[config.mk]
export PLATFORM = asap7
export DESIGN_NAME = lb_over_monitor
export DESIGN_NICKNAME = d
export VERILOG_FILES = /design/src/rtl/lb_over_pkg.sv /design/src/rtl/lb_over_prio_enc.sv /design/src/rtl/lb_over_monitor.sv
export SDC_FILE = /design/constraint.sdc
export NUM_CORES = 1
export LEC_CHECK = 0
export ABC_AREA = 1
export CORE_MARGIN = 1
export CORE_UTILIZATION = 28
export CORNER = TC
export CTS_CLUSTER_SIZE = 10
export DETAILED_ROUTE_END_ITERATION = 10
export DONT_BUFFER_PORTS = 1
export MAX_ROUTING_LAYER = M5
export PLACE_DENSITY = 0.51
export SYNTH_ARGS = -nofsm -noshare
export SYNTH_HDL_FRONTEND = slang
export SYNTH_SLANG_ARGS = --single-unit
[constraint.sdc]
# times in ps, capacitances in fF
create_clock -name user_clk -period 470 [get_ports user_clk]
set_input_delay 23.5 -clock user_clk [delete_from_list [all_inputs] [get_ports user_clk]]
set_output_delay 23.5 -clock user_clk [all_outputs]
set_load 10 [all_outputs]
[src/rtl/lb_over_pkg.sv]
// Shared field layout, saturation limit and FSM state type for the loopback overflow monitor.
package lb_over_pkg;

  localparam int unsigned CNT_LSB  = 16;
  localparam int unsigned CNT_W    = 16;
  localparam int unsigned LAST_LSB = 8;
  localparam int unsigned MASK_W   = 8;

  localparam logic [CNT_W-1:0] CNT_MAX = 16'hFFFF;

  typedef enum logic [1:0] {
    RUN    = 2'd0,
    CLR    = 2'd1,
    FROZEN = 2'd2
  } lb_over_state_t;

endpackage

[src/rtl/lb_over_prio_enc.sv]
// Lowest-set-bit encoder: index of the lowest asserted request plus an any-set flag.
module lb_over_prio_enc #(
  parameter int unsigned N_LANES = 8
) (
  input  logic [N_LANES-1:0] req,
  output logic [2:0]         idx,
  output logic               any
);

  always_comb begin
    idx = '0;
    any = 1'b0;
    for (int unsigned i = 0; i < N_LANES; i++) begin
      if (req[i] && !any) begin
        idx = 3'(i);
        any = 1'b1;
      end
    end
  end

endmodule

[src/rtl/lb_over_monitor.sv]
// Per-lane loopback FIFO overflow monitor: saturating event count, sticky mask, last lane.
// Optional feature macro LB_OVER_TIMESTAMP_EN adds first_over_ts and a free-running cycle counter.
module lb_over_monitor
  import lb_over_pkg::*;
#(
  parameter int unsigned N_LANES = 8
) (
  input  logic               user_clk,
  input  logic               user_rst,
  input  logic               en,
  input  logic [N_LANES-1:0] lane_over,
  input  logic               ctrl_clr,
  input  logic               ctrl_freeze,
`ifdef LB_OVER_TIMESTAMP_EN
  output logic [31:0]        first_over_ts,
`endif
  output logic [31:0]        status_out,
  output logic               over_irq
);

  lb_over_state_t state, state_next;

  logic              clr_q;
  logic              clr_edge;
  logic [CNT_W-1:0]  count_q;
  logic [MASK_W-1:0] mask_q;
  logic [MASK_W-1:0] lane_ext;
  logic              last_valid_q;
  logic [2:0]        last_idx_q;
  logic [2:0]        low_idx;
  logic              low_any;
  logic              count_en;

  lb_over_prio_enc #(
    .N_LANES (N_LANES)
  ) u_prio_enc (
    .req (lane_over),
    .idx (low_idx),
    .any (low_any)
  );

  assign clr_edge = ctrl_clr & ~clr_q;
  assign lane_ext = MASK_W'(lane_over);

  // A freeze sampled on this edge already suppresses the event on the same edge.
  assign count_en = (state == RUN) && en && low_any && !ctrl_freeze;

  always_ff @(posedge user_clk) begin
    if (user_rst) begin
      state <= RUN;
      clr_q <= 1'b0;
    end else begin
      state <= state_next;
      clr_q <= ctrl_clr;
    end
  end

  always_comb begin
    state_next = state;
    case (state)
      RUN: begin
        if (clr_edge)         state_next = CLR;
        else if (ctrl_freeze) state_next = FROZEN;
      end
      CLR: begin
        state_next = ctrl_freeze ? FROZEN : RUN;
      end
      FROZEN: begin
        if (clr_edge)          state_next = CLR;
        else if (!ctrl_freeze) state_next = RUN;
      end
      default: state_next = RUN;
    endcase
  end

  always_ff @(posedge user_clk) begin
    if (user_rst || state == CLR) begin
      count_q      <= '0;
      mask_q       <= '0;
      last_valid_q <= 1'b0;
      last_idx_q   <= '0;
      over_irq     <= 1'b0;
    end else if (count_en) begin
      if (count_q != CNT_MAX) count_q <= count_q + 1'b1;
      mask_q       <= mask_q | lane_ext;
      last_valid_q <= 1'b1;
      last_idx_q   <= low_idx;
      over_irq     <= |(mask_q | lane_ext);
    end
  end

  always_comb begin
    status_out = '0;
    status_out[CNT_LSB +: CNT_W]    = count_q;
    status_out[LAST_LSB +: 8]       = {last_valid_q, 4'b0000, last_idx_q};
    status_out[0 +: MASK_W]         = mask_q;
  end

`ifdef LB_OVER_TIMESTAMP_EN
  logic [31:0] ts_cnt;

  always_ff @(posedge user_clk) begin
    if (user_rst) begin
      ts_cnt        <= '0;
      first_over_ts <= '0;
    end else begin
      ts_cnt <= ts_cnt + 1'b1;
      if (state == CLR)
        first_over_ts <= '0;
      else if (count_en && count_q == '0)
        first_over_ts <= ts_cnt;
    end
  end
`endif

endmodule

[asap7_excerpts/config.mk]
# From asap7/config.mk (excerpt)
# The design's config.mk overrides what is set with ?=.
export DONT_USE_CELLS          = *x1p*_ASAP7* *xp*_ASAP7*
export DONT_USE_CELLS          += SDF* ICG*
export IO_PLACER_H             ?= M4
export IO_PLACER_V             ?= M5
export MIN_ROUTING_LAYER       ?= M2
export MIN_CLK_ROUTING_LAYER   ?= M4
export MAX_ROUTING_LAYER       ?= M7
[asap7_excerpts/tech.lef]
# From asap7/lef/asap7_tech_1x_201209.lef (excerpt)
LAYER M2
  TYPE ROUTING ;
  DIRECTION HORIZONTAL ;
  WIDTH 0.018 ;
  PITCH 0.045 0.036 ;
END M2
LAYER M3
  TYPE ROUTING ;
  DIRECTION VERTICAL ;
  PITCH 0.036 ;
  WIDTH 0.018 ;
END M3
LAYER M4
  TYPE ROUTING ;
  DIRECTION HORIZONTAL ;
  PITCH 0.048 ;
  WIDTH 0.024 ;
END M4
LAYER M5
  TYPE ROUTING ;
  DIRECTION VERTICAL ;
  PITCH 0.048 ;
  WIDTH 0.024 ;
END M5
LAYER M6
  TYPE ROUTING ;
  DIRECTION HORIZONTAL ;
  PITCH 0.064 ;
  WIDTH 0.032 ;
END M6
LAYER M7
  TYPE ROUTING ;
  DIRECTION VERTICAL ;
  PITCH 0.064 ;
  WIDTH 0.032 ;
  TYPE ROUTING ;
  DIRECTION VERTICAL ;
END M7
# From asap7/lef/asap7sc7p5t_28_R_1x_220121a.lef (excerpt)
SITE asap7sc7p5t
  CLASS CORE ;
  SIZE 0.054 BY 0.270 ;
END asap7sc7p5t
[asap7_excerpts/setRC.tcl]
# From asap7/setRC.tcl (excerpt)
# Resistance in kohm and capacitance in fF, per um of wire. Final timing uses extracted values instead.
set_layer_rc -layer M2 -resistance 4.62311E-02 -capacitance 1.84542E-01
set_layer_rc -layer M3 -resistance 3.63251E-02 -capacitance 1.53955E-01
set_layer_rc -layer M4 -resistance 2.03083E-02 -capacitance 1.89434E-01
set_layer_rc -layer M5 -resistance 1.93005E-02 -capacitance 1.71593E-01
set_layer_rc -layer M6 -resistance 1.18619E-02 -capacitance 1.76146E-01
set_layer_rc -layer M7 -resistance 1.25311E-02 -capacitance 1.47030E-01
set_wire_rc -signal -resistance 3.23151E-02 -capacitance 1.73323E-01
set_wire_rc -clock -resistance 5.13971E-02 -capacitance 1.44549E-01
[asap7_excerpts/cells.lib]
/* An excerpt, not the whole library; the values are those that the flow read. Cells: for some kinds
   of gate, the type with the most total area after synthesis of the first run. It also covers part
   of the worst setup path after layout of the first run. Some of that path's arcs have their delay
   table, in full. The other tables are samples, cut to their first index points. All files have the
   units and conditions of the first. Other cells, attributes and tables are omitted. */
/* asap7/lib/NLDM/asap7sc7p5t_AO_RVT_TT_nldm_211120.lib.gz */
library (asap7sc7p5t_AO_RVT_TT_nldm_211120) {
  delay_model : table_lookup;
  capacitive_load_unit (1,ff);
  leakage_power_unit : "1pW";
  time_unit : "1ps";
  voltage_unit : "1V";
  nom_temperature : 25;
  nom_voltage : 0.7;
  operating_conditions (PVT_0P7V_25C) {
    process : 1;
    temperature : 25;
    voltage : 0.7;
  }
  cell (AOI21x1_ASAP7_75t_R) {
    area : 0.11664;
    leakage_power () {
      value : 126.959;
    }
    pin (Y) {
      direction : output;
      function : "(!A1 * !B) + (!A2 * !B)";
    }
    pin (A1) {
      direction : input;
      capacitance : 1.11252;
      rise_capacitance : 1.09883;
      fall_capacitance : 1.11252;
    }
    pin (A2) {
      direction : input;
      capacitance : 0.963289;
      rise_capacitance : 0.963289;
      fall_capacitance : 0.962465;
    }
    pin (B) {
      direction : input;
      capacitance : 1.13437;
      rise_capacitance : 1.13437;
      fall_capacitance : 1.1324;
    }
  }
}
/* asap7/lib/NLDM/asap7sc7p5t_INVBUF_RVT_TT_nldm_220122.lib.gz */
library (asap7sc7p5t_INVBUF_RVT_TT_nldm_211120) {
  lu_table_template (delay_template_7x7_x1) {
    variable_1 : input_net_transition;
    variable_2 : total_output_net_capacitance;
  }
  cell (INVx1_ASAP7_75t_R) {
    area : 0.04374;
    leakage_power () {
      value : 51.1588;
    }
    pin (Y) {
      direction : output;
      function : "!A";
    }
    pin (A) {
      direction : input;
      capacitance : 0.619928;
      rise_capacitance : 0.619928;
      fall_capacitance : 0.619647;
    }
  }
  cell (INVx4_ASAP7_75t_R) {
    area : 0.08748;
    pin (Y) {
      direction : output;
      function : "!A";
      timing () {
        related_pin : "A";
        timing_sense : negative_unate;
        timing_type : combinational;
        cell_fall (delay_template_7x7_x1) {
          index_1 ("5, 10, 20, 40, 80, 160, 320");
          index_2 ("2.88, 5.76, 11.52, 23.04, 46.08, 92.16, 184.32");
          values ( \
            "5.77387, 8.1719, 12.8876, 22.3056, 41.0858, 78.6737, 153.832", \
            "7.3937, 9.92727, 14.6436, 24.0479, 42.7903, 80.4096, 155.504", \
            "9.68742, 13.0611, 18.2537, 27.7135, 46.4989, 84.037, 159.265", \
            "12.6876, 17.405, 24.3913, 34.9901, 53.5655, 91.2315, 166.59", \
            "16.5167, 23.0462, 32.7445, 46.9008, 68.0923, 105.41, 180.271", \
            "21.3209, 30.2569, 43.6063, 62.9161, 92.1205, 134.655, 209.699", \
            "26.8802, 39.1896, 57.7266, 84.6504, 124.323, 182.389, 268.219" \
          );
        }
      }
    }
    pin (A) {
      direction : input;
      capacitance : 2.33645;
      rise_capacitance : 2.3361;
      fall_capacitance : 2.33645;
    }
  }
}
/* asap7/lib/NLDM/asap7sc7p5t_SEQ_RVT_TT_nldm_220123.lib */
library (asap7sc7p5t_SEQ_RVT_TT_nldm_220123) {
  power_lut_template (passive_power_template_7x1) {
    variable_1 : input_transition_time;
  }
  cell (DFFHQNx1_ASAP7_75t_R) {
    area : 0.2916;
    leakage_power () {
      value : 229.737;
    }
    pin (QN) {
      direction : output;
      function : "IQN";
    }
    pin (CLK) {
      direction : input;
      capacitance : 0.474736;
      rise_capacitance : 0.474467;
      fall_capacitance : 0.474736;
      internal_power () {
        when : "(!D * !QN)";
        fall_power (passive_power_template_7x1) {
          index_1 ("5, 10");
          values ( \
            "0.573837, 0.570405" \
          );
        }
      }
    }
    pin (D) {
      direction : input;
      capacitance : 0.558822;
      rise_capacitance : 0.558822;
      fall_capacitance : 0.555706;
    }
    ff (IQN,IQNN) {
      clocked_on : "CLK";
      next_state : "!D";
    }
  }
}
/* asap7/lib/NLDM/asap7sc7p5t_SIMPLE_RVT_TT_nldm_211120.lib.gz */
library (asap7sc7p5t_SIMPLE_RVT_TT_nldm_211120) {
  lu_table_template (delay_template_7x7_x1) {
    variable_1 : input_net_transition;
    variable_2 : total_output_net_capacitance;
  }
  cell (AND3x2_ASAP7_75t_R) {
    area : 0.10206;
    pin (Y) {
      direction : output;
      function : "(A * B * C)";
      timing () {
        related_pin : "A";
        timing_sense : positive_unate;
        timing_type : combinational;
        cell_rise (delay_template_7x7_x1) {
          index_1 ("5, 10, 20, 40, 80, 160, 320");
          index_2 ("1.44, 2.88, 5.76, 11.52, 23.04, 46.08, 92.16");
          values ( \
            "26.8962, 31.1326, 38.1513, 50.4674, 73.7092, 119.483, 210.722", \
            "28.2226, 32.5626, 39.611, 51.8235, 75.1165, 120.817, 212.08", \
            "31.0709, 35.2807, 42.2934, 54.6271, 77.883, 123.658, 214.906", \
            "36.7671, 40.9843, 48.0089, 60.3513, 83.6053, 129.39, 220.644", \
            "45.1883, 49.5315, 56.6829, 69.2757, 92.564, 138.364, 229.634", \
            "56.9629, 61.4955, 68.6045, 81.1949, 104.723, 150.466, 242.074", \
            "72.672, 77.6638, 85.2566, 97.9025, 121.205, 167.017, 258.846" \
          );
        }
      }
    }
    pin (A) {
      direction : input;
      capacitance : 0.590458;
      rise_capacitance : 0.589166;
      fall_capacitance : 0.590458;
    }
    pin (B) {
      direction : input;
      capacitance : 0.550805;
      rise_capacitance : 0.550805;
      fall_capacitance : 0.539369;
    }
    pin (C) {
      direction : input;
      capacitance : 0.584114;
      rise_capacitance : 0.584114;
      fall_capacitance : 0.571866;
    }
  }
  cell (NAND2x1_ASAP7_75t_R) {
    area : 0.08748;
    leakage_power () {
      value : 91.2355;
    }
    pin (Y) {
      direction : output;
      function : "(!A) + (!B)";
      timing () {
        related_pin : "B";
        timing_sense : negative_unate;
        timing_type : combinational;
        cell_rise (delay_template_7x7_x1) {
          index_1 ("5, 10, 20, 40, 80, 160, 320");
          index_2 ("0.72, 1.44, 2.88, 5.76, 11.52, 23.04, 46.08");
          values ( \
            "8.419, 11.4826, 17.3441, 28.825, 51.5979, 97.0323, 187.847", \
            "10.162, 13.1686, 19.0423, 30.5922, 53.3917, 98.8044, 189.635", \
            "13.3084, 16.7799, 22.6515, 34.1504, 57.0868, 102.469, 193.251", \
            "17.7759, 22.5123, 29.8862, 41.8162, 64.6018, 110.272, 200.694", \
            "24.1527, 30.6965, 40.686, 55.8825, 79.3889, 124.63, 215.237", \
            "33.4962, 42.2914, 56.0224, 77.1194, 108.249, 155.287, 246.146", \
            "47.5216, 58.9688, 78.0247, 106.629, 149.89, 212.137, 307.112" \
          );
        }
      }
    }
    pin (A) {
      direction : input;
      capacitance : 0.990183;
      rise_capacitance : 0.990183;
      fall_capacitance : 0.953971;
    }
    pin (B) {
      direction : input;
      capacitance : 0.990331;
      rise_capacitance : 0.988843;
      fall_capacitance : 0.990331;
    }
  }
}
-- The excerpt's cells in the synthesized netlist of the first run
- cells by type (cell ; number ; area of all instances (µm²)):
    DFFHQNx1 ; 32 ; 9.331
    INVx1 ; 41 ; 1.793
    NAND2x1 ; 20 ; 1.750
    AOI21x1 ; 14 ; 1.633
    AND3x2 ; 1 ; 0.102
    INVx4 ; 1 ; 0.087
    other types (20) ; 104 ; 10.702
    total ; 213 ; 25.398

-- Slew, load and delay along the final worst setup path of the first run
With extracted wires. A load is pins plus wire; the timer also models wire resistance, so a delay can differ from the table's value at that load.
- path kind: register -> register
- launch clock arrival: 48.7 ps
- arcs (cell ; pins ; edge in and out ; wire delay to the input (ps) ; slew at the input (ps) ; fanout ; output load (fF) ; cell delay (ps)):
    DFFHQNx1 ; CLK->QN ; rise->rise ; 0.0 ; 27.9 ; 1 ; 1.28 ; 57.8
    INVx2 ; A->Y ; rise->fall ; 0.1 ; 23.1 ; 3 ; 13.29 ; 30.9
    NAND2x2 ; A->Y ; fall->rise ; 0.5 ; 50.8 ; 4 ; 6.33 ; 36.3
    NOR3x1 ; B->Y ; rise->fall ; 0.7 ; 42.5 ; 1 ; 1.17 ; 23.1
    AOI21x1 ; A1->Y ; fall->rise ; 0.1 ; 24.4 ; 14 ; 17.73 ; 80.0
    INVx4 ; A->Y ; rise->fall ; 1.8 ; 166.4 ; 9 ; 10.95 ; 42.1
    NAND2x1 ; B->Y ; fall->rise ; 0.6 ; 55.1 ; 1 ; 0.67 ; 19.8
    AND3x2 ; A->Y ; rise->rise ; 0.1 ; 20.7 ; 1 ; 0.70 ; 29.1
- arrival time: 371.6 ps
- required time: 509.8 ps
- path slack: 138.2 ps

==> flow_metrics.py, run 1 <==
metrics = {
    "outcome": {
        "status": "complete, no violations",
    },
    "finish": {
        "antenna_cells": 0,
        "syn2layout_area_growth_pct": 10.9,
        "nets": 241,
        "drive_gt1_share_pct": 25.7,
        "design_area_sq_um": 28.2,
        "final_common_cell": "INVx1",
        "layout_common_cells": "INVx1, DFFHQNx1, NAND2x1",
    },
    "route": {
        "drc": 0,
        "postRouteAntennaNets": 0,
        "wirelength_um": 472,
        "m4_length_um": 54,
        "wl_m3_um": 193,
        "wl_per_cell_um": 1.61,
        "drt_pre_antenna_iters": 3,
        "wl_m2_um": 199,
        "via_per_inst": 5.35,
        "vias": 1574,
        "first_iter_violations": 18,
    },
    "setup_path": {
        "cp-start-kind": "flip-flop",
        "critPathMaxStageDelay_ps": 80,
        "rr_worst_depth": 7,
        "critPathRequiredTime_ps": 510,
        "path_max_fanout": 14,
        "cp_slowest_cell": "AOI21x1",
        "worst-setup-path-type": "flip-flop to flip-flop",
        "path_cells": "INVx2, NAND2x2, NOR3x1, AOI21x1, INVx4, NAND2x1, AND3x2",
        "arrival_ps": 372,
        "end_kind": "flip-flop",
    },
    "pwr": {
        "power_density_nw_per_um2": 5270,
        "p_total_mw": 0.148,
        "peakVddDrop_mv": 1.24,
        "p_leak_nw": 22.0,
    },
    "floorplan": {
        "ios": 46,
        "die_h_um": 11.5,
        "core_sq_um": 86.8,
        "die-area_sq_um": 133,
        "fp.dieW_um": 11.5,
        "rows": 34,
        "initial_core_util_pct": 29.3,
    },
    "sta": {
        "max_freq_ghz": 3.01,
        "period_needed_ps": 332,
        "holdWs_ps": 5.80,
        "hold_viol_final": 0,
        "tns_ps": 0,
        "slew_headroom_pct": 48.0,
        "skew_ps": 3.75,
        "post-route-period-util_pct": 70.6,
        "tightest_slew_ps": 166,
        "setup_violations": 0,
        "slew_violations": 0,
        "rsz0062_at_grt": "false",
    },
    "cts": {
        "root_buffer": "BUFx2",
        "cts.sinks": 32,
        "cts_tree": "built",
        "cts_resized": 0,
        "insertion_delay_ps": 49,
        "clkTransAtPathRegs_ps": 30,
        "h-tree-depth": 2,
        "clock_path_buffers": 2,
        "numCtsBuffers": 5,
    },
    "place": {
        "io_buffers": 0,
        "place_congestion": 0.568,
        "dp_hpwl_um": 354,
        "dpl_cell_area_sq_um": 26.8,
    },
    "yosys": {
        "postSynthAreaPerCell_sq_um": 0.119,
        "ys_warn_count": 1,
        "yosysSeqAreaShare_pct": 36.7,
        "syn_area_sq_um": 25.4,
        "postSynthCellCount": 213,
        "synth_cell_types": 26,
        "synth-seq-cells": 32,
    },
    "grt": {
        "grt_overflow": 0,
        "grt_max_degree": 18,
        "grt_use_total_pct": 5.71,
        "grt_pass1_wl_um": 742,
        "grt_pass1_vias": 1564,
    },
    "hold_path": {
        "hold_class": "primary input to flip-flop",
        "hold_path_depth": 3,
    },
    "run": {
        "cap_violations": 0,
    },
}
-- sequential cells by signal, summed over array words and instances (netlist names) --
signal	count
over_irq	1
last_idx_q	3
count_q	16
state	2
clr_q	1
last_valid_q	1
mask_q	8
-- layer usage --
layer | GRT usage (%) | share of wire (%) | up-vias
M2 | 9.17 | 42 | 799
M7 | - | 0 | -
M1 | - | - | 674
M3 | 8.00 | 41 | 77
M6 | - | 0 | 0
M5 | 1.61 | 5.3 | 0
M4 | 2.87 | 11 | 24
-- critical path: cells and delay by family (launching register included) --
kind,cells,cell delay [ps]
and+or+nand+nor,4,108
DFF,1,58
buffers and inverters,2,73
AOI/OAI and AO/OA,1,80
-- path summary, 6_finish.rpt --
path / from / endpoint / slack, ps
hold reg to reg: count_q[9] / count_q[9] / 57
setup reg to reg: count_q[2] / count_q[0] / 138
setup / recovery: count_q[2] / count_q[0] / 138
hold / removal: lane_over[6] / mask_q[6] / 6
-- power breakdown --
part / switching [mW] / internal (mW) / total, mW
Clock: 0.0255 / 0.0110 / 0.0365
Combinational: 0.0198 / 0.00754 / 0.0274
Sequential: 0.00125 / 0.0832 / 0.0844
Total: 0.0466 / 0.102 / 0.148
-- cells in the mapped netlist, drive strengths merged --
cell / instances / area share (%)
DFFHQN: 32 / 37
AND3: 5 / 1.8
NAND3: 3 / 1.9
XOR2: 3 / 1.9
AND2: 17 / 6.1
AOI221: 1 / 0.80
AND4: 4 / 1.6
AOI211: 1 / 0.69
OR3: 3 / 1.0
NOR2: 24 / 9.6
AOI21: 14 / 6.4
OA21: 6 / 2.4
NAND2: 23 / 8.6
TIELO: 1 / 0.17
OAI21: 6 / 2.8
AO21: 14 / 4.8
BUF: 9 / 2.9
INV: 44 / 7.9
NOR3: 3 / 1.9
-- cells by family (layout without fill, tap and decap cells) --
family / Yosys count / count (layout) / share of synthesized area [%]
flops: 32 / 32 / 36.7
compound gates: 42 / 42 / 17.9
buf+inv: 53 / 63 / 10.7
xor+xnor: 3 / 3 / 1.89
simple gates: 82 / 82 / 32.5
other cells: 1 / 4 / 0.172
-- repair_timing --
item / CTS / global route
hold buffers: 14 / 0
endpoints found under the hold margin: 14 / 0
setup buffers: 0 / 0
-- cell type report --
cell class,instances,area [sq um]
inverter,44,2.00
timing repair buffer,14,1.02
sequential,32,9.33
tap,68,1.98
fill,425,58.6
tie,4,0.175
clock buffer,5,0.365
multi-input combinational,127,13.3
-- per-stage QoR --
step	instances	setup WS, ps	utilization, %
2_1_floorplan	216	209	-
3_3_place_gp	275	135	30.9
3_5_place_dp	275	133	30.9
4_1_cts	294	135	32.5
5_1_grt	294	125	32.5
6_report	294	138	32.5
No activity file was read; power rests on OpenSTA's default activity.
==> inputs of run 2 (changes only) <==
==> constraint.sdc (replaced) <==
# times in ps, capacitances in fF
create_clock -name user_clk -period 320 [get_ports user_clk]
set_input_delay 16 -clock user_clk [delete_from_list [all_inputs] [get_ports user_clk]]
set_output_delay 16 -clock user_clk [all_outputs]
set_load 10 [all_outputs]
==> run 2 against run 1 <==
Clock power grew 97%. Hold slack worse by 3.5 ps. Largest power group unchanged. Largest cell class unchanged. Sequential cell count is the same.
==> flow_metrics.py, run 2 (same netlist as run 1, synthesis figures left out) <==
metrics = {
    "cts": {
        "root_buffer": "BUFx2",
        "cts.sinks": 32,
        "h-tree-depth": 2,
        "insertion_delay_ps": 52,
        "cts_tree": "built",
        "clkTransAtPathRegs_ps": 36,
        "numCtsBuffers": 5,
        "clock_path_buffers": 2,
    },
    "sta": {
        "slew_headroom_pct": 56.9,
        "tns_ps": 0,
        "rsz0062_at_grt": "false",
        "skew_ps": 5.16,
        "max_freq_ghz": 3.53,
        "hold_viol_final": 0,
        "tightest_slew_ps": 138,
        "holdWs_ps": 2.35,
        "period_needed_ps": 283,
        "slew_violations": 0,
        "setup_violations": 0,
        "post-route-period-util_pct": 88.4,
    },
    "place": {
        "io_buffers": 0,
        "dp_hpwl_um": 360,
        "place_congestion": 0.565,
        "dpl_cell_area_sq_um": 27.7,
    },
    "setup_path": {
        "crit_buf_inv": 2,
        "path_max_fanout": 13,
        "cp_slowest_cell": "DFFHQNx1",
        "r2r_slack_ps": 37,
        "cp-start-kind": "flip-flop",
        "r2r-end": "count_q[14]",
        "critPathRequiredTime_ps": 358,
        "cp_common_cell": "NOR2x1",
        "r2r_start": "state[1]",
        "path_depth": 9,
        "cp_top_family": "simple AND/OR/NAND/NOR gates",
        "critPathMaxStageDelay_ps": 63,
        "rr_worst_depth": 9,
        "arrival_ps": 321,
        "worst-setup-path-type": "flip-flop to flip-flop",
        "path_cells": "INVx2, NOR2x1, AND2x4, OAI21x1, AOI21x1, BUFx3, NAND2x1, AND2x2, NOR2x1",
        "end_kind": "flip-flop",
    },
    "run": {
        "cap_violations": 0,
    },
    "finish": {
        "reg_top3": "count_q x16, mask_q x8, last_idx_q x3",
        "layout_common_cells": "INVx1, DFFHQNx1, BUFx2",
        "syn2layout_area_growth_pct": 19.0,
        "drive_gt1_share_pct": 33.1,
        "largest_register_ffs": 16,
        "fin_util_pct": 34.8,
        "antenna_cells": 0,
        "regMostFlops": "count_q",
        "nets": 263,
        "design_area_sq_um": 30.2,
        "final_common_cell": "INVx1",
    },
    "grt": {
        "top_usage_layer": "M2",
        "grt_pass1_vias": 1675,
        "grt_overflow": 0,
        "grt_max_degree": 18,
        "grt_use_total_pct": 6.05,
        "grt_pass1_wl_um": 791,
        "use_m3_pct": 8.55,
        "use_m4_pct": 2.51,
        "grt_util_m2_pct": 9.85,
    },
    "floorplan": {
        "rows": 34,
        "die_h_um": 11.5,
        "initial_core_util_pct": 29.3,
        "fp.dieW_um": 11.5,
        "die-area_sq_um": 133,
        "core_sq_um": 86.8,
        "ios": 46,
    },
    "pwr": {
        "p_clk_share_pct": 30.0,
        "peakVddDrop_mv": 1.61,
        "p_comb_share_pct": 18.5,
        "internal_power_mw": 0.164,
        "p_sw_share_pct": 31.5,
        "power.switching_mw": 0.0757,
        "seqPwrFrac_pct": 51.6,
        "p_leak_nw": 25.3,
        "power_density_nw_per_um2": 7950,
    },
    "route": {
        "vias": 1680,
        "drt_pre_antenna_iters": 2,
        "wirelength_um": 487,
        "drc": 0,
        "first_iter_violations": 25,
        "wl_per_cell_um": 1.53,
        "postRouteAntennaNets": 0,
        "via_per_inst": 5.27,
    },
    "hold_path": {
        "hold_path_depth": 4,
        "hold_path_startpoint": "lane_over[2]",
        "hold_class": "primary input to flip-flop",
        "holdPathEnd": "last_idx_q[2]",
    },
    "outcome": {
        "status": "complete, no violations",
    },
}
run 2: cell types whose count changed in the layout (fill, tap and decap cells not counted):
cell    previous run  this run
BUFx3              0        10
BUFx2             19        31
BUFx4f             0         2
INVx3              0         1
run 2: metal layers:
layer	vias up	wire length, um
M5	0	28
M3	70	210
M1	721	-
M6	0	0
M2	865	203
M7	-	0
M4	24	44
run 2: worst reg2reg max path, stage by stage (launching register included):
cell      delay (ps)
DFFHQNx1          63
INVx2             13
NOR2x1            12
AND2x4            22
OAI21x1           27
AOI21x1           33
BUFx3             45
NAND2x1           20
AND2x2            23
NOR2x1            11
run 2: cell type report:
class	instances	area (sq um)
Sequential cell	32	9.33
Clock inverter	1	0.0729
Inverter	44	2.00
Multi-Input combinational cell	127	13.3
Fill cell	443	56.5
Tap cell	68	1.98
Timing Repair Buffer	36	2.77
Tie cell	4	0.175
Clock buffer	7	0.598
run 2: power groups by stage:
stage	combinational (mW)	clock [mW]	sequential [mW]
3_3_place_gp	0.0373	0	0.129
5_1_grt	0.0464	0.0767	0.124
3_5_place_dp	0.0374	0	0.129
4_1_cts	0.0447	0.0739	0.124
2_1_floorplan	0.0364	0	0.129
6_report	0.0444	0.0720	0.124
run 2: worst max-delay path by stage:
stage	endpoint	from
floorplan	count_q[0]	count_q[2]
global placement	count_q[14]	state[1]
detailed placement	count_q[14]	state[1]
CTS	count_q[14]	state[1]
global route	count_q[14]	state[1]
finish	count_q[14]	state[1]
run 2: what timing repair did:
action                                 4_1_cts  5_1_grt
endpoints found under the hold margin       14        0
gates resized for setup                      0        0
hold buffers                                26        0
setup buffers                                0        0
run 2: per-stage QoR:
step | std cells | power (mW) | setup slack (ps)
2_1_floorplan | 216 | 0.165 | 59.4
3_3_place_gp | 285 | 0.166 | 42.2
3_5_place_dp | 285 | 0.166 | 39.8
4_1_cts | 319 | 0.242 | 35.9
5_1_grt | 319 | 0.247 | 26.9
6_report | 319 | 0.240 | 37.0
